This design was run with modified .lib files in place of the original ASAP7 PDK's. Gate delays, capacitances and power were changed (see the excerpt below), so these are not the results of the original ASAP7. The PDK's .lef, .gds and wire RC files are unchanged.

==> src/rtl/muldiv_unit.sv <==
// Iterative RV32M multiply/divide unit: shift-add multiply and restoring divide,
// one result bit per cycle, valid/ready handshake on both sides.
module muldiv_unit #(
  parameter int unsigned XLEN = 32,
  localparam int unsigned CNT_W = $clog2(XLEN) + 1
) (
  input  logic            clk,
  input  logic            rst,
  input  logic            flush,
  input  logic            in_valid,
  output logic            in_ready,
  input  logic [2:0]      op,
  input  logic [XLEN-1:0] src_a,
  input  logic [XLEN-1:0] src_b,
  output logic            out_valid,
  input  logic            out_ready,
  output logic [XLEN-1:0] result,
  output logic            busy
);

  localparam int unsigned W2 = 2 * XLEN;

  typedef enum logic [1:0] {
    S_IDLE,
    S_RUN,
    S_DONE
  } state_e;

  state_e            state_q, state_d;
  logic [2:0]        op_q, op_d;
  logic              neg_q, neg_d;
  logic [XLEN-1:0]   a_mag_q, a_mag_d;
  logic [XLEN-1:0]   b_mag_q, b_mag_d;
  logic [W2-1:0]     acc_q, acc_d;
  logic [CNT_W-1:0]  cnt_q, cnt_d;
  logic [XLEN-1:0]   result_q, result_d;
  logic              out_valid_q, out_valid_d;
  logic              in_ready_q, in_ready_d;
  logic              busy_q, busy_d;

  logic [XLEN:0]     mul_sum;
  logic [XLEN:0]     div_shift;
  logic              div_ge;
  logic [XLEN-1:0]   div_rem;
  logic [W2-1:0]     iter;
  logic [W2-1:0]     prod;
  logic [XLEN-1:0]   quo_rem;
  logic [XLEN-1:0]   final_res;

  logic              a_signed, b_signed, sign_a, sign_b;
  logic [XLEN-1:0]   a_mag_in, b_mag_in;
  logic              div_by_zero, div_ovf;

  // One datapath step; acc holds {partial, multiplier} or {remainder, quotient}.
  always_comb begin
    mul_sum   = {1'b0, acc_q[W2-1:XLEN]} + (acc_q[0] ? {1'b0, a_mag_q} : {(XLEN+1){1'b0}});
    div_shift = {acc_q[W2-1:XLEN], acc_q[XLEN-1]};
    div_ge    = (div_shift >= {1'b0, b_mag_q});
    div_rem   = div_ge ? XLEN'(div_shift - {1'b0, b_mag_q}) : div_shift[XLEN-1:0];
    iter      = op_q[2] ? {div_rem, acc_q[XLEN-2:0], div_ge}
                        : {mul_sum, acc_q[XLEN-1:1]};
    prod      = neg_q ? -iter : iter;
    quo_rem   = op_q[1] ? iter[W2-1:XLEN] : iter[XLEN-1:0];
    if (op_q[2]) begin
      final_res = neg_q ? -quo_rem : quo_rem;
    end else begin
      final_res = (op_q[1:0] == 2'b00) ? prod[XLEN-1:0] : prod[W2-1:XLEN];
    end
  end

  // Operand sign/magnitude and special-case decode at the accept edge.
  always_comb begin
    a_signed    = (op == 3'b001) || (op == 3'b010) || (op == 3'b100) || (op == 3'b110);
    b_signed    = (op == 3'b001) || (op == 3'b100) || (op == 3'b110);
    sign_a      = a_signed & src_a[XLEN-1];
    sign_b      = b_signed & src_b[XLEN-1];
    a_mag_in    = sign_a ? -src_a : src_a;
    b_mag_in    = sign_b ? -src_b : src_b;
    div_by_zero = op[2] && (src_b == '0);
    div_ovf     = op[2] && !op[0] && (src_a == {1'b1, {(XLEN-1){1'b0}}}) && (&src_b);
  end

  always_comb begin
    state_d  = state_q;
    op_d     = op_q;
    neg_d    = neg_q;
    a_mag_d  = a_mag_q;
    b_mag_d  = b_mag_q;
    acc_d    = acc_q;
    cnt_d    = cnt_q;
    result_d = result_q;
    if (flush) begin
      state_d = S_IDLE;
    end else begin
      case (state_q)
        S_IDLE: begin
          if (in_valid) begin
            op_d    = op;
            neg_d   = (op[2] && op[1]) ? sign_a : (sign_a ^ sign_b);
            a_mag_d = a_mag_in;
            b_mag_d = b_mag_in;
            cnt_d   = '0;
            acc_d   = op[2] ? {{XLEN{1'b0}}, a_mag_in} : {{XLEN{1'b0}}, b_mag_in};
            if (div_by_zero) begin
              state_d  = S_DONE;
              result_d = op[1] ? src_a : {XLEN{1'b1}};
            end else if (div_ovf) begin
              state_d  = S_DONE;
              result_d = op[1] ? {XLEN{1'b0}} : src_a;
            end else begin
              state_d = S_RUN;
            end
          end
        end
        S_RUN: begin
          acc_d = iter;
          if (cnt_q != CNT_W'(XLEN)) begin
            cnt_d = cnt_q + CNT_W'(1);
          end
          if (cnt_q == CNT_W'(XLEN - 1)) begin
            state_d  = S_DONE;
            result_d = final_res;
          end
        end
        S_DONE: begin
          if (out_ready) begin
            state_d = S_IDLE;
          end
        end
        default: state_d = S_IDLE;
      endcase
    end
    out_valid_d = (state_d == S_DONE);
    in_ready_d  = (state_d == S_IDLE);
    busy_d      = (state_d != S_IDLE);
  end

  always_ff @(posedge clk) begin
    if (rst) begin
      state_q     <= S_IDLE;
      op_q        <= '0;
      neg_q       <= 1'b0;
      a_mag_q     <= '0;
      b_mag_q     <= '0;
      acc_q       <= '0;
      cnt_q       <= '0;
      result_q    <= '0;
      out_valid_q <= 1'b0;
      in_ready_q  <= 1'b1;
      busy_q      <= 1'b0;
    end else begin
      state_q     <= state_d;
      op_q        <= op_d;
      neg_q       <= neg_d;
      a_mag_q     <= a_mag_d;
      b_mag_q     <= b_mag_d;
      acc_q       <= acc_d;
      cnt_q       <= cnt_d;
      result_q    <= result_d;
      out_valid_q <= out_valid_d;
      in_ready_q  <= in_ready_d;
      busy_q      <= busy_d;
    end
  end

  assign out_valid = out_valid_q;
  assign in_ready  = in_ready_q;
  assign busy      = busy_q;
  assign result    = result_q;

endmodule

==> config.mk <==
export PLATFORM = asap7
export DESIGN_NAME = muldiv_unit
export DESIGN_NICKNAME = d
export VERILOG_FILES = /design/src/rtl/muldiv_unit.sv
export SDC_FILE = /design/constraint.sdc
export NUM_CORES = 1
export LEC_CHECK = 0
export BUFFER_PORTS_ARGS = -buffer_cell BUFx2_ASAP7_75t_R
export CAP_MARGIN = 30
export CELL_PAD_IN_SITES_DETAIL_PLACEMENT = 1
export CELL_PAD_IN_SITES_GLOBAL_PLACEMENT = 1
export CORE_ASPECT_RATIO = 1.25
export CORE_UTILIZATION = 45
export CORNER = TC
export DETAILED_ROUTE_END_ITERATION = 8
export PLACE_DENSITY = 0.78
export SETUP_SLACK_MARGIN = 15.0
export SLEW_MARGIN = 10
export SYNTH_ARGS = -nofsm -noshare
export SYNTH_HDL_FRONTEND = slang
export SYNTH_SLANG_ARGS = --single-unit
export TC_NLDM_LIB_FILES = /design/modified/asap7sc7p5t_AO_RVT_TT_nldm_211120.lib /design/modified/asap7sc7p5t_INVBUF_RVT_TT_nldm_220122.lib /design/modified/asap7sc7p5t_OA_RVT_TT_nldm_211120.lib /design/modified/asap7sc7p5t_SIMPLE_RVT_TT_nldm_211120.lib /design/modified/asap7sc7p5t_SEQ_RVT_TT_nldm_220123.lib
export TNS_END_PERCENT = 10
==> constraint.sdc <==
# times in ps, capacitances in fF
create_clock -name clk -period 1140 [get_ports clk]
set_input_delay 171 -clock clk [delete_from_list [all_inputs] [get_ports clk]]
set_output_delay 171 -clock clk [all_outputs]
set_load 1 [all_outputs]
==> asap7_excerpts/config.mk <==
# From asap7/config.mk (excerpt)
# The design's config.mk overrides what is set with ?=.
export DONT_USE_CELLS          = *x1p*_ASAP7* *xp*_ASAP7*
export DONT_USE_CELLS          += SDF* ICG*
export PLACE_DENSITY ?= 0.60
export MIN_ROUTING_LAYER       ?= M2
export MIN_CLK_ROUTING_LAYER   ?= M4
export MAX_ROUTING_LAYER       ?= M7
==> asap7_excerpts/tech.lef <==
# From asap7/lef/asap7_tech_1x_201209.lef (excerpt)
LAYER M2
  TYPE ROUTING ;
  DIRECTION HORIZONTAL ;
  WIDTH 0.018 ;
  PITCH 0.045 0.036 ;
END M2
LAYER M3
  TYPE ROUTING ;
  DIRECTION VERTICAL ;
  PITCH 0.036 ;
  WIDTH 0.018 ;
END M3
LAYER M4
  TYPE ROUTING ;
  DIRECTION HORIZONTAL ;
  PITCH 0.048 ;
  WIDTH 0.024 ;
END M4
LAYER M5
  TYPE ROUTING ;
  DIRECTION VERTICAL ;
  PITCH 0.048 ;
  WIDTH 0.024 ;
END M5
LAYER M6
  TYPE ROUTING ;
  DIRECTION HORIZONTAL ;
  PITCH 0.064 ;
  WIDTH 0.032 ;
END M6
LAYER M7
  TYPE ROUTING ;
  DIRECTION VERTICAL ;
  PITCH 0.064 ;
  WIDTH 0.032 ;
  TYPE ROUTING ;
  DIRECTION VERTICAL ;
END M7
# From asap7/lef/asap7sc7p5t_28_R_1x_220121a.lef (excerpt)
SITE asap7sc7p5t
  CLASS CORE ;
  SIZE 0.054 BY 0.270 ;
END asap7sc7p5t
==> asap7_excerpts/setRC.tcl <==
# From asap7/setRC.tcl (excerpt)
# Resistance in kohm and capacitance in fF, per um of wire. Final timing uses extracted values instead.
set_layer_rc -layer M2 -resistance 4.62311E-02 -capacitance 1.84542E-01
set_layer_rc -layer M3 -resistance 3.63251E-02 -capacitance 1.53955E-01
set_layer_rc -layer M4 -resistance 2.03083E-02 -capacitance 1.89434E-01
set_layer_rc -layer M5 -resistance 1.93005E-02 -capacitance 1.71593E-01
set_layer_rc -layer M6 -resistance 1.18619E-02 -capacitance 1.76146E-01
set_layer_rc -layer M7 -resistance 1.25311E-02 -capacitance 1.47030E-01
set_wire_rc -signal -resistance 3.23151E-02 -capacitance 1.73323E-01
set_wire_rc -clock -resistance 5.13971E-02 -capacitance 1.44549E-01
==> asap7_excerpts/modified/cells.lib <==
/* Modified .lib (not the original ASAP7 values) */
/* Excerpt of the modified library that the flow read. Cells: for some kinds of gate, the type with
   the most instances after synthesis of run 1. Some cells of the worst setup path after layout of
   run 1 are included. Some of that path's arcs have their delay table, with only the index points
   near the path's slews and loads. Where several tables fit an arc's edges, the slowest sets its
   delay; tables that set no delay on this path are left out. Further tables are examples, with
   their first few index points only. All files have the units and conditions of the first. Other
   cells, attributes and tables are omitted. */
/* /design/modified/asap7sc7p5t_AO_RVT_TT_nldm_211120.lib (modified) */
library (asap7sc7p5t_AO_RVT_TT_nldm_211120) {
  delay_model : table_lookup;
  capacitive_load_unit (1,ff);
  leakage_power_unit : "1pW";
  time_unit : "1ps";
  voltage_unit : "1V";
  nom_voltage : 0.7;
  lu_table_template (delay_template_7x7_x1) {
    variable_1 : input_net_transition;
    variable_2 : total_output_net_capacitance;
  }
  cell (AO21x1_ASAP7_75t_R) {
    area : 0.08748;
    leakage_power () {
      value : 188.066;
    }
    pin (Y) {
      direction : output;
      function : "(A1 * A2) + (B)";
      max_capacitance : 46.08;
    }
    pin (A1) {
      direction : input;
      capacitance : 0.811796;
      rise_capacitance : 0.811796;
      fall_capacitance : 0.799319;
    }
    pin (A2) {
      direction : input;
      capacitance : 0.832229;
      rise_capacitance : 0.832229;
      fall_capacitance : 0.831631;
    }
    pin (B) {
      direction : input;
      capacitance : 0.833276;
      rise_capacitance : 0.824185;
      fall_capacitance : 0.833276;
    }
  }
  cell (AOI211x1_ASAP7_75t_R) {
    area : 0.17496;
    pin (Y) {
      direction : output;
      function : "(!A1 * !B * !C) + (!A2 * !B * !C)";
      max_capacitance : 46.08;
      timing () {
        related_pin : "B";
        timing_sense : negative_unate;
        timing_type : combinational;
        when : "(!A1 * A2 * !C)";
        cell_rise (delay_template_7x7_x1) {
          index_1 ("5, 10, 20");
          index_2 ("5.76, 11.52, 23.04");
          values ( \
            "40.9881, 73.2706, 137.781", \
            "42.2936, 74.5793, 139.102", \
            "44.7343, 77.1408, 141.535" \
          );
        }
      }
    }
    pin (A1) {
      direction : input;
      capacitance : 1.19917;
      rise_capacitance : 1.18751;
      fall_capacitance : 1.19917;
    }
    pin (A2) {
      direction : input;
      capacitance : 1.32138;
      rise_capacitance : 1.29834;
      fall_capacitance : 1.32138;
    }
    pin (B) {
      direction : input;
      capacitance : 1.28578;
      rise_capacitance : 1.26577;
      fall_capacitance : 1.28578;
    }
    pin (C) {
      direction : input;
      capacitance : 1.40772;
      rise_capacitance : 1.40772;
      fall_capacitance : 1.40672;
    }
  }
}
/* /design/modified/asap7sc7p5t_INVBUF_RVT_TT_nldm_220122.lib (modified) */
library (asap7sc7p5t_INVBUF_RVT_TT_nldm_211120) {
  lu_table_template (delay_template_7x7_x1) {
    variable_1 : input_net_transition;
    variable_2 : total_output_net_capacitance;
  }
  cell (BUFx2_ASAP7_75t_R) {
    area : 0.0729;
    leakage_power () {
      value : 264.666;
    }
    pin (Y) {
      direction : output;
      function : "A";
      max_capacitance : 92.16;
    }
    pin (A) {
      direction : input;
      capacitance : 0.747991;
      rise_capacitance : 0.747991;
      fall_capacitance : 0.747922;
    }
  }
  cell (BUFx3_ASAP7_75t_R) {
    area : 0.08748;
    pin (Y) {
      direction : output;
      function : "A";
      max_capacitance : 92.16;
      timing () {
        related_pin : "A";
        timing_sense : positive_unate;
        timing_type : combinational;
        cell_rise (delay_template_7x7_x1) {
          index_1 ("80, 160");
          index_2 ("11.52, 23.04");
          values ( \
            "72.6179, 96.1483", \
            "87.6487, 111.098" \
          );
        }
      }
    }
    pin (A) {
      direction : input;
      capacitance : 0.881426;
      rise_capacitance : 0.881426;
      fall_capacitance : 0.881392;
    }
  }
  cell (INVx1_ASAP7_75t_R) {
    area : 0.04374;
    leakage_power () {
      value : 71.6223;
    }
    pin (Y) {
      direction : output;
      function : "!A";
      max_capacitance : 46.08;
      timing () {
        related_pin : "A";
        timing_sense : negative_unate;
        timing_type : combinational;
        cell_rise (delay_template_7x7_x1) {
          index_1 ("5, 10, 20");
          index_2 ("0.72, 1.44, 2.88");
          values ( \
            "10.5679, 15.0571, 23.8305", \
            "13.31, 17.7723, 26.4887", \
            "17.7376, 23.361, 32.3818" \
          );
        }
      }
    }
    pin (A) {
      direction : input;
      capacitance : 0.675722;
      rise_capacitance : 0.675722;
      fall_capacitance : 0.675415;
    }
  }
}
/* /design/modified/asap7sc7p5t_OA_RVT_TT_nldm_211120.lib (modified) */
library (asap7sc7p5t_OA_RVT_TT_nldm_211120) {
  lu_table_template (delay_template_7x7_x1) {
    variable_1 : input_net_transition;
    variable_2 : total_output_net_capacitance;
  }
  cell (OA21x2_ASAP7_75t_R) {
    area : 0.10206;
    leakage_power () {
      value : 448.111;
    }
    pin (Y) {
      direction : output;
      function : "(A1 * B) + (A2 * B)";
      max_capacitance : 92.16;
      timing () {
        related_pin : "B";
        timing_sense : positive_unate;
        timing_type : combinational;
        when : "(A1 * !A2)";
        cell_fall (delay_template_7x7_x1) {
          index_1 ("20, 40");
          index_2 ("1.44, 2.88");
          values ( \
            "23.869, 27.0629", \
            "30.3821, 33.6974" \
          );
        }
      }
    }
    pin (A1) {
      direction : input;
      capacitance : 0.715542;
      rise_capacitance : 0.705817;
      fall_capacitance : 0.715542;
    }
    pin (A2) {
      direction : input;
      capacitance : 0.754509;
      rise_capacitance : 0.753262;
      fall_capacitance : 0.754509;
    }
    pin (B) {
      direction : input;
      capacitance : 0.738724;
      rise_capacitance : 0.738724;
      fall_capacitance : 0.728993;
    }
  }
}
/* /design/modified/asap7sc7p5t_SIMPLE_RVT_TT_nldm_211120.lib (modified) */
library (asap7sc7p5t_SIMPLE_RVT_TT_nldm_211120) {
  lu_table_template (delay_template_7x7_x1) {
    variable_1 : input_net_transition;
    variable_2 : total_output_net_capacitance;
  }
  power_lut_template (power_template_7x7_x1) {
    variable_1 : input_transition_time;
    variable_2 : total_output_net_capacitance;
  }
  cell (AND2x2_ASAP7_75t_R) {
    area : 0.08748;
    leakage_power () {
      value : 354.993;
    }
    pin (Y) {
      direction : output;
      function : "(A * B)";
      max_capacitance : 92.16;
      internal_power () {
        related_pin : "B";
        rise_power (power_template_7x7_x1) {
          index_1 ("5, 10");
          index_2 ("1.44, 2.88");
          values ( \
            "0.211867, 0.221459", \
            "0.207775, 0.217262" \
          );
        }
      }
    }
    pin (A) {
      direction : input;
      capacitance : 0.517159;
      rise_capacitance : 0.517159;
      fall_capacitance : 0.50301;
    }
    pin (B) {
      direction : input;
      capacitance : 0.563165;
      rise_capacitance : 0.562847;
      fall_capacitance : 0.563165;
    }
  }
  cell (AND3x1_ASAP7_75t_R) {
    area : 0.08748;
    pin (Y) {
      direction : output;
      function : "(A * B * C)";
      max_capacitance : 46.08;
      timing () {
        related_pin : "C";
        timing_sense : positive_unate;
        timing_type : combinational;
        cell_rise (delay_template_7x7_x1) {
          index_1 ("20, 40, 80, 160");
          index_2 ("0.72, 1.44, 2.88");
          values ( \
            "43.7401, 50.0107, 60.8392", \
            "48.6153, 55.0398, 66.0309", \
            "56.0821, 62.6413, 73.8368", \
            "66.6592, 73.5613, 85.0492" \
          );
        }
      }
    }
    pin (A) {
      direction : input;
      capacitance : 0.631038;
      rise_capacitance : 0.630339;
      fall_capacitance : 0.631038;
    }
    pin (B) {
      direction : input;
      capacitance : 0.591726;
      rise_capacitance : 0.591726;
      fall_capacitance : 0.578978;
    }
    pin (C) {
      direction : input;
      capacitance : 0.59095;
      rise_capacitance : 0.59095;
      fall_capacitance : 0.577026;
    }
  }
  cell (MAJx2_ASAP7_75t_R) {
    area : 0.13122;
    leakage_power () {
      value : 271.365;
    }
    pin (Y) {
      direction : output;
      function : "(A * B) + (A * C) + (B * C)";
      max_capacitance : 92.16;
      timing () {
        related_pin : "A";
        timing_sense : positive_unate;
        timing_type : combinational;
        cell_rise (delay_template_7x7_x1) {
          index_1 ("5, 10, 20");
          index_2 ("1.44, 2.88, 5.76");
          values ( \
            "33.1459, 39.0275, 49.0141", \
            "35.4022, 41.2721, 51.2582", \
            "40.3498, 46.1968, 56.1816" \
          );
        }
      }
    }
    pin (A) {
      direction : input;
      capacitance : 0.848618;
      rise_capacitance : 0.848101;
      fall_capacitance : 0.848618;
    }
    pin (B) {
      direction : input;
      capacitance : 1.60135;
      rise_capacitance : 1.58865;
      fall_capacitance : 1.60135;
    }
    pin (C) {
      direction : input;
      capacitance : 1.36179;
      rise_capacitance : 1.36179;
      fall_capacitance : 1.36061;
    }
  }
  cell (NAND2x1_ASAP7_75t_R) {
    area : 0.08748;
    leakage_power () {
      value : 176.997;
    }
    pin (Y) {
      direction : output;
      function : "(!A) + (!B)";
      max_capacitance : 46.08;
      timing () {
        related_pin : "A";
        timing_sense : negative_unate;
        timing_type : combinational;
        cell_rise (delay_template_7x7_x1) {
          index_1 ("5, 10, 20");
          index_2 ("0.72, 1.44, 2.88");
          values ( \
            "13.0751, 16.81, 24.0947", \
            "15.2365, 19.094, 26.3544", \
            "19.8459, 23.6307, 30.981" \
          );
        }
      }
    }
    pin (A) {
      direction : input;
      capacitance : 1.23773;
      rise_capacitance : 1.23773;
      fall_capacitance : 1.19246;
    }
    pin (B) {
      direction : input;
      capacitance : 1.23791;
      rise_capacitance : 1.23605;
      fall_capacitance : 1.23791;
    }
  }
  cell (NOR2x1_ASAP7_75t_R) {
    area : 0.08748;
    leakage_power () {
      value : 146.892;
    }
    pin (Y) {
      direction : output;
      function : "(!A * !B)";
      max_capacitance : 46.08;
      timing () {
        related_pin : "A";
        timing_sense : negative_unate;
        timing_type : combinational;
        cell_rise (delay_template_7x7_x1) {
          index_1 ("5, 10");
          index_2 ("0.72, 1.44");
          values ( \
            "10.8255, 14.098", \
            "12.5793, 15.8777" \
          );
        }
      }
    }
    pin (A) {
      direction : input;
      capacitance : 1.42193;
      rise_capacitance : 1.36852;
      fall_capacitance : 1.42193;
    }
    pin (B) {
      direction : input;
      capacitance : 1.4444;
      rise_capacitance : 1.4444;
      fall_capacitance : 1.44089;
    }
  }
  cell (OR3x1_ASAP7_75t_R) {
    area : 0.08748;
    leakage_power () {
      value : 250.918;
    }
    pin (Y) {
      direction : output;
      function : "(A) + (B) + (C)";
      max_capacitance : 46.08;
    }
    pin (A) {
      direction : input;
      capacitance : 0.65066;
      rise_capacitance : 0.65066;
      fall_capacitance : 0.648353;
    }
    pin (B) {
      direction : input;
      capacitance : 0.608368;
      rise_capacitance : 0.595917;
      fall_capacitance : 0.608368;
    }
    pin (C) {
      direction : input;
      capacitance : 0.608683;
      rise_capacitance : 0.59507;
      fall_capacitance : 0.608683;
    }
  }
  cell (OR4x1_ASAP7_75t_R) {
    area : 0.10206;
    pin (Y) {
      direction : output;
      function : "(A) + (B) + (C) + (D)";
      max_capacitance : 46.08;
      timing () {
        related_pin : "D";
        timing_sense : positive_unate;
        timing_type : combinational;
        cell_rise (delay_template_7x7_x1) {
          index_1 ("20, 40, 80");
          index_2 ("0.72, 1.44");
          values ( \
            "21.7919, 25.2431", \
            "27.0771, 30.5526", \
            "34.1616, 37.7009" \
          );
        }
      }
    }
    pin (A) {
      direction : input;
      capacitance : 0.655793;
      rise_capacitance : 0.655793;
      fall_capacitance : 0.651748;
    }
    pin (B) {
      direction : input;
      capacitance : 0.60704;
      rise_capacitance : 0.595181;
      fall_capacitance : 0.60704;
    }
    pin (C) {
      direction : input;
      capacitance : 0.602555;
      rise_capacitance : 0.590732;
      fall_capacitance : 0.602555;
    }
    pin (D) {
      direction : input;
      capacitance : 0.623955;
      rise_capacitance : 0.610271;
      fall_capacitance : 0.623955;
    }
  }
  cell (XNOR2x2_ASAP7_75t_R) {
    area : 0.16038;
    leakage_power () {
      value : 610.265;
    }
    pin (Y) {
      direction : output;
      function : "(A * B) + (!A * !B)";
      max_capacitance : 92.16;
      timing () {
        related_pin : "A";
        timing_sense : negative_unate;
        timing_type : combinational;
        when : "!B";
        cell_fall (delay_template_7x7_x1) {
          index_1 ("40, 80, 160");
          index_2 ("5.76, 11.52, 23.04");
          values ( \
            "71.7486, 85.6924, 111.745", \
            "80.5845, 94.5355, 120.584", \
            "92.9846, 106.947, 132.995" \
          );
        }
      }
      internal_power () {
        related_pin : "B";
        when : "!A";
        rise_power (power_template_7x7_x1) {
          index_1 ("5, 10, 20");
          index_2 ("1.44, 2.88");
          values ( \
            "0.519072, 0.527381", \
            "0.514876, 0.52284", \
            "0.508696, 0.51666" \
          );
        }
      }
    }
    pin (A) {
      direction : input;
      capacitance : 1.19637;
      rise_capacitance : 1.19112;
      fall_capacitance : 1.19637;
    }
    pin (B) {
      direction : input;
      capacitance : 1.15663;
      rise_capacitance : 1.15663;
      fall_capacitance : 1.028;
    }
  }
}
/* /design/modified/asap7sc7p5t_SEQ_RVT_TT_nldm_220123.lib (modified) */
library (asap7sc7p5t_SEQ_RVT_TT_nldm_220123) {
  lu_table_template (delay_template_7x7) {
    variable_1 : input_net_transition;
    variable_2 : total_output_net_capacitance;
  }
  power_lut_template (passive_power_template_7x1) {
    variable_1 : input_transition_time;
  }
  cell (DFFHQNx1_ASAP7_75t_R) {
    area : 0.2916;
    leakage_power () {
      value : 317.037;
    }
    pin (QN) {
      direction : output;
      function : "IQN";
      max_capacitance : 46.08;
      timing () {
        related_pin : "CLK";
        timing_sense : non_unate;
        timing_type : rising_edge;
        cell_rise (delay_template_7x7) {
          index_1 ("20, 40, 80");
          index_2 ("5.76, 11.52");
          values ( \
            "82.6731, 107.726", \
            "88.4018, 113.469", \
            "96.2853, 121.347" \
          );
        }
      }
    }
    pin (CLK) {
      direction : input;
      capacitance : 0.636146;
      rise_capacitance : 0.635786;
      fall_capacitance : 0.636146;
      internal_power () {
        when : "(!D * !QN)";
        fall_power (passive_power_template_7x1) {
          index_1 ("5, 10, 20");
          values ( \
            "0.757465, 0.752935, 0.745148" \
          );
        }
      }
    }
    pin (D) {
      direction : input;
      capacitance : 0.748821;
      rise_capacitance : 0.748821;
      fall_capacitance : 0.744646;
    }
    ff (IQN,IQNN) {
      clocked_on : "CLK";
      next_state : "!D";
    }
  }
}
The following results are with the modified .lib, not the original.
# Yosys cells after proc, flatten, opt, wreduce, memory -nomap -nowiden
# Index checks and enable logic that the tools add are counted.
[word_totals]
reg_bits = 175
in_bits = 72
out_inout_bits = 35
word_cells = 90
[classes]
addsub = 7
magnitude_cmp = 1
eq_ne = 14
muxes = 31
bitwise = 4
reduce_logical = 22
[op_table]
columns = ["operator", "n"]
rows = [
  ["32-bit two-way mux", 15],
  ["64-bit two-way mux", 3],
  ["64-bit one-hot mux with 2 select lines", 1],
  ["32-bit negator", 3],
  ["64-bit negator", 1],
  ["32-bit one-hot mux with 2 select lines", 1],
  ["32-bit by 32-bit adder with 33-bit output", 1],
  ["33-bit by 32-bit >= comparator with 1-bit output", 1],
  ["32-bit == test (second input constant)", 1],
  ["32-bit zero test", 1],
  ["32-bit AND reduction", 1],
  ["32-bit subtractor", 1],
  ["2-bit two-way mux", 6],
  ["6-bit two-way mux", 2],
  ["6-bit one-hot mux with 2 select lines", 1],
  ["6-bit by 1-bit adder with 6-bit output (second input constant)", 1],
  ["3-bit == test (second input constant)", 2],
  ["6-bit by 5-bit == test with 1-bit output (second input constant)", 1],
  ["2-bit zero test", 3],
  ["2-bit != test (second input constant)", 3],
  ["6-bit != test (second input constant)", 1],
  ["2-bit one-hot mux with 3 select lines", 1],
  ["3-bit AND reduction", 2],
  ["1-bit logical AND", 5],
  ["14 further kinds", 21],
]

# Depth between registers and ports, before layout
# Gate-level depths: netlist of run 1.
[depth]
ltp_word = 10
depth_mapped = 24
ltp_nobuf = 17

# Worst setup path before layout of run 1
# No wires, ideal clock.
[synth_path]
path_kind = "flip-flop to flip-flop"
start = "reg acc_q[0]"
end = "reg result_q[30], in the netlist result[30]"
setup_ps = 22.7
t_arrival_ps = 1282.1
required_ps = 1117.3
slack_ps = -164.8
stages_incl_launch_ff = 25
n_path_buf = 7
period_less_slack_ps = 1304.8
cell_sequence = "DFFHQNx1 -> BUFx2 -> BUFx3 -> BUFx2 -> BUFx2 -> BUFx2 -> BUFx2 -> OR2x2 -> FAx1 -> INVx1 -> OR4x1 -> OA21x2 -> AND3x1 -> OA21x2 -> BUFx2 -> OA33x2 -> NAND3x1 -> AO221x1 -> AND5x2 -> AND3x1 -> AND5x2 -> AND4x1 -> OR4x1 -> AO221x1 -> AND3x2"
[synth_via]
elab_chain_cells = 9
word_cells_on_any_way = 12
cone_classes = "add/sub: 3; mux: 9"
[synth_lines]
columns = ["element", "line_no", "source"]
rows = [
  ["start, declared", "34", "logic [W2-1:0] acc_q, acc_d;"],
  ["start signal, assigned", "145", "acc_q <= '0;"],
  ["start signal, assigned", "157", "acc_q <= acc_d;"],
  ["32-bit two-way mux", "56", "mul_sum = {1'b0, acc_q[W2-1:XLEN]} + (acc_q[0] ? {1'b0, a_mag_q} : {(XLEN+1){1'b0}});"],
  ["32-bit by 32-bit adder with 33-bit output", "56", ""],
  ["64-bit two-way mux *", "60", "iter = op_q[2] ? {div_rem, acc_q[XLEN-2:0], div_ge}"],
  ["64-bit negator / 32-bit two-way mux (equally long branches)", "62, 63", ""],
  ["64-bit two-way mux / 32-bit negator (equally long branches)", "62, 65", ""],
  ["32-bit two-way mux (on tied branches)", "67, 65", ""],
  ["32-bit two-way mux *", "64", "if (op_q[2]) begin"],
  ["32-bit two-way mux *", "120", "if (cnt_q == CNT_W'(XLEN - 1)) begin"],
  ["32-bit one-hot mux with 2 select lines *", "95", "case (state_q)"],
  ["end signal, assigned", "159", "result_q <= result_d;"],
  ["end, declared", "36", "logic [XLEN-1:0] result_q, result_d;"],
]
# Every way passes the cells marked *; elsewhere a longest branch is shown, timed or not. The select of a mux whose other input is x is not followed.
# A chain may end at the register's enable or synchronous reset.

# Worst setup path in the final report of run 1
[layout_path]
start = "reg acc_q[52]"
end = "reg result_q[30], in the netlist result[30]"
[layout_via]
elab_chain_cells = 9
word_cells_on_any_way = 14
cone_classes = "add/sub: 4; order compare: 1; mux: 9"
[layout_lines]
columns = ["element", "line_no", "source"]
rows = [
  ["32-bit subtractor / 33-bit by 32-bit >= comparator with 1-bit output (equally long branches)", "59, 58", ""],
  ["32-bit two-way mux", "59", "div_rem = div_ge ? XLEN'(div_shift - {1'b0, b_mag_q}) : div_shift[XLEN-1:0];"],
  ["64-bit two-way mux *", "60", ""],
  ["64-bit negator / 32-bit two-way mux (equally long branches)", "62, 63", ""],
  ["64-bit two-way mux / 32-bit negator (equally long branches)", "62, 65", ""],
  ["32-bit two-way mux (on tied branches)", "67, 65", ""],
  ["32-bit two-way mux *", "64", ""],
  ["32-bit two-way mux *", "120", ""],
  ["32-bit one-hot mux with 2 select lines *", "95", ""],
]
# Marks and branches as above.

# Cells and area after synthesis of run 1, for the excerpt's cell types
[synth_cells_by_type]
columns = ["cell", "n", "total_area_um2"]
rows = [
  ["AND2x2", 246, 21.520],
  ["AO21x1", 240, 20.995],
  ["XNOR2x2", 215, 34.482],
  ["BUFx2", 208, 15.163],
  ["DFFHQNx1", 174, 50.738],
  ["INVx1", 173, 7.567],
  ["OA21x2", 164, 16.738],
  ["AND3x1", 134, 11.722],
  ["OR3x1", 134, 11.722],
  ["NAND2x1", 109, 9.535],
  ["NOR2x1", 89, 7.786],
  ["AOI211x1", 62, 10.848],
  ["OR4x1", 62, 6.328],
  ["MAJx2", 44, 5.774],
  ["BUFx3", 10, 0.875],
  ["types not in the excerpt (35)", 814, 107.469],
  ["total", 2878, 339.262],
]

# Slew, load and delay along the final worst setup path of run 1
# With extracted wires. A load is pins plus wire; the timer also models wire resistance, so a delay can differ from the table's value at that load.
[layout_path_start]
path_kind = "flip-flop to flip-flop"
launch_clk_at_ps = 157.9
[layout_path_arcs]
columns = ["cell", "pins", "edge_in_out", "input_wire_delay_ps", "input_slew_ps", "fanout", "load_fF", "arc_delay_ps", "out_arrival_ps"]
rows = [
  ["DFFHQNx1", "CLK -> QN", "rise -> rise", 0.0, 28.7, 10, 8.86, 98.1, 256.0],
  ["XNOR2x2", "A -> Y", "rise -> fall", 0.3, 95.9, 10, 10.01, 92.4, 348.7],
  ["AND4x2", "D -> Y", "fall -> fall", 0.8, 60.2, 6, 6.19, 74.3, 423.8],
  ["AND3x4", "A -> Y", "fall -> fall", 0.8, 44.6, 5, 5.25, 66.7, 491.3],
  ["AND3x4", "C -> Y", "fall -> fall", 0.8, 27.8, 3, 3.17, 60.4, 552.6],
  ["OA21x2", "B -> Y", "fall -> fall", 0.2, 22.1, 2, 2.49, 26.8, 579.6],
  ["AOI211x1", "B -> Y", "fall -> rise", 0.2, 17.4, 6, 7.40, 52.9, 632.7],
  ["BUFx3", "A -> Y", "rise -> rise", 0.7, 104.9, 21, 22.96, 98.0, 731.4],
  ["AO22x1", "A2 -> Y", "rise -> rise", 4.7, 118.1, 2, 2.43, 51.0, 787.1],
  ["AO221x2", "B2 -> Y", "rise -> rise", 0.2, 28.4, 6, 5.91, 43.0, 830.3],
  ["AND5x2", "E -> Y", "rise -> rise", 0.7, 36.2, 5, 3.89, 85.4, 916.4],
  ["AND3x1", "C -> Y", "rise -> rise", 0.3, 46.3, 1, 1.26, 54.6, 971.4],
  ["AND5x2", "E -> Y", "rise -> rise", 0.1, 31.4, 4, 4.43, 86.1, 1057.6],
  ["AND4x1", "C -> Y", "rise -> rise", 0.8, 50.8, 1, 0.89, 63.3, 1121.6],
  ["OR4x1", "D -> Y", "rise -> rise", 0.1, 31.0, 1, 0.92, 25.6, 1147.4],
  ["AO221x1", "B2 -> Y", "rise -> rise", 0.1, 16.8, 1, 0.86, 25.4, 1172.9],
  ["AND3x2", "C -> Y", "rise -> rise", 0.1, 17.6, 1, 0.92, 49.1, 1222.1],
]
[layout_path_end]
t_arrival_ps = 1222.2
required_ps = 1273.3
slack_ps = 51.1

The following results are with the modified .lib, not the original.
==> results of run 1 <==
area by class of cell:
type	count	area, um^2	share of cell area
clock buffers	17	5.31	0.0151
inverters	175	7.81	0.0222
multi-input cells	2304	264	0.750
well taps	226	6.59	0.0187
flip-flops and latches	174	50.8	0.144
clock inverters	15	2.77	0.00787
repair buffers	178	14.6	0.0416
worst max path at each step:
| stage | from | to |
|---|---|---|
| global route | acc_q[52]$_SDFFE_PP0P_ | result[30]$_SDFFE_PP0P_ |
| CTS | acc_q[52]$_SDFFE_PP0P_ | result[30]$_SDFFE_PP0P_ |
| global placement | acc_q[52]$_SDFFE_PP0P_ | result[16]$_SDFFE_PP0P_ |
| finish | acc_q[52]$_SDFFE_PP0P_ | result[30]$_SDFFE_PP0P_ |
| floorplan | acc_q[0]$_SDFFE_PP0P_ | result[30]$_SDFFE_PP0P_ |
| detailed placement | acc_q[52]$_SDFFE_PP0P_ | result[30]$_SDFFE_PP0P_ |
where the power goes:
group          total, W  switching (W)  internal [W]  leakage, nW
Sequential     0.000271      0.0000190      0.000252         53.7
Clock          0.000244       0.000119      0.000125         19.7
Combinational  0.000364       0.000206      0.000158          633
Total          0.000879       0.000344      0.000534          707
critical path, delay by kind of cell, from the launching register on:
kind	cells	cell delay, ps
flops	1	98
simple gates	9	566
xor+xnor	1	92
compound gates	5	199
buf+inv	1	98
stage by stage:
stage	hold slack, ps	setup WS (ps)	std cells	cell area (um^2)
after detailed placement	65.2	83.5	3057	344
after CTS	50.6	66.6	3089	352
after global placement	65.3	99.6	3057	344
after global routing	53.4	35.7	3089	352
final	57.7	51.1	3089	352
after floorplan	62.0	17.0	2878	340
sequential cells by signal, indices dropped and copies added, names as in the netlist:
register,cells
acc_q,64
a_mag_q,32
b_mag_q,32
result,32
cnt_q,6
op_q,3
state_q,2
busy,1
in_ready,1
neg_q,1
placed cells by master, fill, tap and decap left out, types with 57 or more instances in the layout:
master / n
OR2x2: 114
AOI211x1: 62
NOR2x1: 89
AND3x1: 133
OR4x1: 62
OR3x1: 134
INVx1: 170
AND2x2: 246
BUFx2: 105
AO21x1: 239
OA21x2: 164
AND4x1: 57
NAND2x1: 109
DFFHQNx1: 170
OA211x2: 95
OAI22x1: 79
BUFx3: 62
OAI21x1: 60
XNOR2x2: 215
logic make-up after synthesis:
family | Yosys count | synth area share
flops | 174 | 0.150
xor+xnor | 246 | 0.116
compound gates | 971 | 0.354
fa+ha+maj | 46 | 0.0182
simple gates | 1041 | 0.289
buf+inv | 400 | 0.0728
metal layers:
metal / vias to the layer above / part of all wire / GRT usage / wire [um]
M1: 10500 / - / - / -
M2: 16600 / 0.32 / 0.330 / 3790
M3: 2265 / 0.50 / 0.335 / 5900
M4: 298 / 0.11 / 0.0364 / 1350
M5: 6 / 0.059 / 0.0627 / 691
M6: 0 / 0.000085 / 0 / 1
M7: - / 0 / 0 / 0
==> flow_summary.toml, run 1 <==
[global_routing]
grt_pass1_wl_um = 16600
overflow = 0
grt_usage = 0.158
grt_max_degree = 59
grt_pass1_vias = 26200

[power]
p_total_w = 0.000879
leakage_nw = 707
powerDensity_nw_per_um2 = 2500
ir_drop_uv = 2060

[critical_path]
start_kind = "flop"
reg2reg_slack_ps = 51
critical_path.endpoint_type = "flop"
rr_endpoint = "result[30]$_SDFFE_PP0P_"
critical_path.slowest_cell = "DFFHQNx1"
reg2reg_from = "acc_q[52]$_SDFFE_PP0P_"
critical_path_required_ps = 1273
path_max_fanout = 21
cp_cell_sequence = "XNOR2x2, AND4x2, AND3x4, AND3x4, OA21x2, AOI211x1, BUFx3, AO22x1, AO221x2, AND5x2, AND3x1, AND5x2, AND4x1, OR4x1, AO221x1, AND3x2"
arrival_ps = 1222
r2r_cells = 16
crit_type = "flop to flop"
crit_path_max_incr_delay_ps = 98

[synth]
async_flop_share = 0
netlist-cell-type-count = 50
syn_area_per_cell_um2 = 0.118
netlist_area_um2 = 339
synth_flop_cell = "DFFHQNx1"
yosysWarnings = 1
yosysTopAreaCellShare = 0.150
yosys.area.top_type = "DFFHQNx1"
synth_nets = 2952
synth_area_leaders = "DFFHQNx1 (15%), XNOR2x2 (10%), AND2x2 (6.3%)"
yosysMostFrequentCell = "AND2x2"
ys_ff_latch = 174
synth_common_cells = "AND2x2 (246), AO21x1 (240), XNOR2x2 (215)"
synth-seq-area-share = 0.150
syn_inst = 2878

[cts]
cts-htree-levels = 4
cts_max_path_buffers = 2
cts_resized = 0
cts.sinks = 174
root_buffer = "BUFx8"
cts_made_buffers = 17
hold_buffers = 0
clk_latency_ps = 164
clkTransAtPathRegs_ps = 30
post-cts-setup-buffers = 0
cts_tree = "done"

[timing]
tightestPinTransition_ps = 269
slew_violations = 0
hold_viol = 0
max_freq_mhz = 918
fin_tns_setup_ps = 0
post-route-min-period_ps = 1089
setup_viol = 0
grt_setup_unrepaired = "false"
clock_skew_ps = 18.6
maxSlewHeadroom = 0.159
fin_crit_sh = 0.955

[floorplanning]
fp.dieH_um = 32.7
initial_core_util = 0.454
ios = 107
dieArea_um2 = 868
die_x_um = 26.6
core-area_um2 = 748
core.rowCount = 113

[drt]
drt_wl_total_um = 11700
ant_nets = 0
post_drt_wl_per_cell_um = 3.80
drc_errors = 0
route.vias.total = 29600
vias_per_cell = 9.58
drt_iter0_markers = 751
dr.pass1.iters = 5

[finish]
antenna_cells = 0
nNetsFinal = 2924
fin_util = 0.470
fillers = 5014
drive_above_1_share = 0.428
layout-area-overhead-vs-synth_pct = 3.71

[hold_path]
hold_start = "src_b[0]"
min_path_cells = 2
hold_class = "primary input to flop"
hold_end = "b_mag_q[0]$_SDFFE_PP0P_"

[job]
drv_cap = 0

[placed_design]
io_buffers = 106
gp_congestion = 0.682
dp_hpwl_um = 9480

[status]
outcome = "finished clean"
(Power assumes the default switching activity.)
==> run 2: changes to the inputs <==
Settings changed: BUFFER_PORTS_ARGS -buffer_cell BUFx2_ASAP7_75t_R to unset, CORE_UTILIZATION 45 to 55, DONT_BUFFER_PORTS set to 1, PLACE_DENSITY 0.78 to 0.87.
Clock period 1140 ps to 1330 ps, I/O delays scaled along.
The following results are with the modified .lib, not the original.
==> run 2 against run 1 <==
Effect of this change: combinational power fell by 19%; hold slack got worse by 16 ps; final cell count decreased by 5.5%; global-route usage increased by 2.6 points; power decreased by 16%; sequential share of layout area is 0.49 points higher; non-clock buffer count is 147 lower; core utilization increased by 8.8 points; fmax fell by 3.5%; critical endpoint is now result[25]$_SDFFE_PP0P_; highest routed layer is now M7.
==> flow_summary.toml, run 2 (synthesis results as in run 1) <==
[status]
outcome = "finished clean"

[cts]
clkTransAtPathRegs_ps = 28
post-cts-setup-buffers = 0
cts_tree = "done"
cts_max_path_buffers = 2
cts-htree-levels = 4
cts.sinks = 174
cts_made_buffers = 17
clk_latency_ps = 159
root_buffer = "BUFx8"
cts_resized = 0
hold_buffers = 0

[power]
p_int_w = 0.000453
leakage_nw = 675
seq_power_share = 0.316
p_comb_frac = 0.402
clkPwrFrac = 0.282
sw_frac_of_total = 0.385
powerDensity_nw_per_um2 = 2170
p_sw_w = 0.000284
ir_drop_uv = 1350

[critical_path]
cpMostUsedCell = "AND4x1"
cp_cell_sequence = "INVx1, NAND2x1, AOI211x1, AND3x1, OA21x2, AOI211x1, BUFx6f, AO21x1, AND4x1, AND4x1, AND4x1, AND5x1, NOR3x1, OA31x2, AOI21x1, AO21x1"
arrival_ps = 1266
cp_num_buf_inv = 2
path_max_fanout = 41
crit_path_max_incr_delay_ps = 114
critical_path.endpoint_type = "flop"
crit_family = "simple AND/OR/NAND/NOR gates"
critical_path.slowest_cell = "AND4x1"
start_kind = "flop"
critical_path_required_ps = 1468
crit_type = "flop to flop"

[timing]
setup_viol = 0
hold_viol = 0
worst_slack_ps = 202
fin_tns_setup_ps = 0
tightestPinTransition_ps = 249
grt_setup_unrepaired = "false"
fin_crit_sh = 0.848
post-route-min-period_ps = 1128
maxSlewHeadroom = 0.222
holdWs_ps = 41.4
slew_violations = 0
max_freq_mhz = 887
clock_skew_ps = 16.3

[placed_design]
gp_congestion = 0.663
postPlaceCellArea_um2 = 332
io_buffers = 0
dp_worst_setup_slack_ps = 228
dp_hpwl_um = 9000

[global_routing]
grt_max_degree = 63
overflow = 0
grt_pass1_vias = 26000
grt_pass1_wl_um = 16100
grt_usage = 0.183

[finish]
final_common_cell = "AND2x2"
layout-area-overhead-vs-synth_pct = 0.301
fin_area_um2 = 340
nNetsFinal = 2777
final_cell_mix = "AND2x2 (246), AO21x1 (239), XNOR2x2 (215)"
top_register = "acc_q"
largest_reg_flops = 64
drive_above_1_share = 0.397
antenna_cells = 0

[drt]
ant_nets = 0
drc_errors = 0
drt_iter0_markers = 707
vias_per_cell = 10.0
dr.pass1.iters = 7
drt_wl_total_um = 11400
post_drt_wl_per_cell_um = 3.89
route.vias.total = 29300

[floorplanning]
core.rowCount = 102
die_x_um = 24.2
core-area_um2 = 610
dieArea_um2 = 721
fp.dieH_um = 29.8
ios = 107
initial_core_util = 0.556

[hold_path]
hold_class = "primary input to flop"

[job]
drv_cap = 0
==> run 2: cell types whose count changed in the layout (fill, tap and decap cells not counted), sizes merged <==
cell	before	now
BUF	195	48
INV	185	184
CKINVDC	5	6
==> run 2: worst paths after layout <==
check	startpoint	end	slack, ps	cells past startpoint
max	acc_q[33]$_SDFFE_PP0P_	result[25]$_SDFFE_PP0P_	202	16
min	rst	result[3]$_SDFFE_PP0P_	41	1
max reg2reg	acc_q[33]$_SDFFE_PP0P_	result[25]$_SDFFE_PP0P_	202	16
min reg2reg	result[0]$_SDFFE_PP0P_	result[0]$_SDFFE_PP0P_	65	1
==> run 2: area by class of cell <==
class | count | area, um^2
Inverter | 175 | 7.80
Multi-Input combinational cell | 2304 | 264
Fill cell | 4326 | 269
Clock inverter | 15 | 2.89
Tap cell | 204 | 5.95
Timing Repair Buffer | 31 | 3.65
Clock buffer | 17 | 5.31
Sequential cell | 174 | 50.8
==> run 2: metal layers <==
layer / part of all wire / global-route usage / wire length (um)
M4: 0.13 / 0.0451 / 1530
M2: 0.29 / 0.372 / 3310
M7: 0.00044 / 0.000769 / 5
M6: 0.00097 / 0 / 11
M3: 0.51 / 0.392 / 5770
M5: 0.064 / 0.0803 / 730
==> run 2: power groups by stage <==
stage          combinational (W)  sequential [W]  clock (W)
6_report                0.000296        0.000233   0.000208
5_1_grt                 0.000301        0.000233   0.000214
4_1_cts                 0.000290        0.000233   0.000208
3_5_place_dp            0.000289        0.000242          0
3_3_place_gp            0.000286        0.000241          0
2_1_floorplan           0.000267        0.000233          0
==> run 2: per-stage QoR <==
stage,instances,power (W),utilization
2_1_floorplan,2878,0.000500,-
3_3_place_gp,2887,0.000527,0.544
3_5_place_dp,2887,0.000531,0.544
4_1_cts,2919,0.000731,0.557
5_1_grt,2920,0.000748,0.558
6_report,2920,0.000737,0.558
==> run 3: changes to the inputs <==
Settings changed: CORE_UTILIZATION 55 to 52, PLACE_DENSITY 0.87 to 0.83.
Clock period 1330 ps to 1116 ps, I/O delays scaled along.
The following results are with the modified .lib, not the original.
==> run 3 against run 2 <==
Effect of this change: setup slack got worse by 170 ps; critical path depth unchanged; register-to-register slack worse by 170 ps; sequential share of layout area fell by 0.18 points; non-clock buffer count grew 51; global-route usage decreased by 0.25 points; design area grew 1.2%.
==> flow_summary.toml, run 3 (synthesis results as in run 1) <==
[cts]
clkTransAtPathRegs_ps = 29
cts-htree-levels = 4
clk_latency_ps = 162
root_buffer = "BUFx8"
cts_max_path_buffers = 2
cts_tree = "done"
cts_made_buffers = 17
cts.sinks = 174

[drt]
drc_errors = 0
vias_per_cell = 9.99
wl_m3_um = 5910
m4WireLength_um = 1550
ant_nets = 0
drt_wl_total_um = 11700
wl_m2_um = 3550
dr.pass1.iters = 5
post_drt_wl_per_cell_um = 3.94
drt_iter0_markers = 777
route.vias.total = 29700

[critical_path]
crit_type = "flop to flop"
start_kind = "flop"
critical_path_required_ps = 1256
arrival_ps = 1228
r2r_cells = 16
critical_path.slowest_cell = "AND4x1"
path_max_fanout = 18
cp_cell_sequence = "XNOR2x2, AND2x2, AND3x4, AND3x4, OA21x2, AOI211x1, BUFx6f, AOI211x1, NOR2x1, AND5x2, AND4x1, AND5x1, NOR3x1, OA31x2, AOI21x1, AO21x1"
critical_path.endpoint_type = "flop"
crit_path_max_incr_delay_ps = 105

[timing]
maxSlewHeadroom = 0.0727
post-route-min-period_ps = 1088
hold_viol = 0
tightestPinTransition_ps = 297
fin_tns_setup_ps = 0
setup_viol = 0
grt_setup_unrepaired = "false"
fin_crit_sh = 0.975
slew_violations = 0
clock_skew_ps = 16.9
max_freq_mhz = 919

[finish]
nNetsFinal = 2828
regArea_um2 = 50.8
fillers = 4522
layout-area-overhead-vs-synth_pct = 1.52
final_common_cell = "AND2x2"
top_register = "acc_q"
drive_above_1_share = 0.409
multi_input_area_um2 = 264
largest_reg_flops = 64
antenna_cells = 0
final_cell_mix = "AND2x2 (246), AO21x1 (239), XNOR2x2 (215)"

[global_routing]
grt_use_m4 = 0.0507
grt_max_degree = 71
grt_usage = 0.181
use_m3 = 0.384
gr-max-usage-layer = "M3"
grt_pass1_vias = 26000
overflow = 0
grt_pass1_wl_um = 16500
m2_usage = 0.370

[floorplanning]
fp.dieH_um = 30.6
core-area_um2 = 646
core.rowCount = 105
die_x_um = 24.8
dieArea_um2 = 759
initial_core_util = 0.525
ios = 107

[power]
sw_frac_of_total = 0.385
p_sw_w = 0.000338
p_comb_frac = 0.410
leakage_nw = 693
p_int_w = 0.000540
powerDensity_nw_per_um2 = 2550
p_total_w = 0.000880
seq_power_share = 0.313
clkPwrFrac = 0.276
ir_drop_uv = 1740

[placed_design]
io_buffers = 0
dp_hpwl_um = 9310
gp_congestion = 0.646

[status]
outcome = "finished clean"

[hold_path]
min_path_cells = 1
hold_class = "primary input to flop"

[job]
drv_cap = 0
-- run 3: worst max-delay path, delay by kind of cell, from the launching register on --
family,cells,cell delay [ps]
compound gates,6,216
buf+inv,1,73
simple gates,8,572
xor+xnor,1,88
flops,1,98
-- run 3: power groups by stage --
stage / Combinational [W] / Clock (W) / Sequential [W]
floorplan: 0.000321 / 0 / 0.000277
global placement: 0.000349 / 0 / 0.000285
detailed placement: 0.000353 / 0 / 0.000286
CTS: 0.000354 / 0.000243 / 0.000275
global route: 0.000367 / 0.000250 / 0.000276
finish: 0.000361 / 0.000243 / 0.000275
-- run 3: final timing paths --
check / start / endpoint / slack [ps]
max: acc_q[54]$_SDFFE_PP0P_ / result[25]$_SDFFE_PP0P_ / 28
min: op[1] / op_q[1]$_SDFFE_PP0P_ / 11
max reg2reg: acc_q[54]$_SDFFE_PP0P_ / result[25]$_SDFFE_PP0P_ / 28
min reg2reg: result[0]$_SDFFE_PP0P_ / result[0]$_SDFFE_PP0P_ / 66
-- run 3: metrics by stage --
step,cells,hold slack (ps),utilization,instance area (um^2),setup slack [ps]
global route,2976,-0.566,0.533,344,24.2
floorplan,2878,62.0,-,340,15.0
finish,2976,10.6,0.533,344,28.0
CTS,2973,2.05,0.533,344,54.7
detailed placement,2941,65.3,0.521,336,61.3
global placement,2941,64.7,0.521,336,72.0
-- run 3: area by class of cell --
cell class                 count  area share
timing repair buffer          82      0.0233
clock buffer                  17      0.0154
tap                          210      0.0178
clock inverter                14     0.00677
inverter                     175      0.0226
multi-input combinational   2304       0.766
sequential                   174       0.148
-- run 3: routing by layer --
metal	vias to the layer above	part of all wire
M1	10300	-
M4	317	0.13
M2	16600	0.30
M3	2503	0.50
M5	16	0.059
M6	4	0.0015
M7	-	0.0011
-- run 3: what timing repair did --
action	CTS	global route
setup buffers	0	0
hold buffers	1	1
hold endpoints to repair	1	3
gates resized for setup	0	0
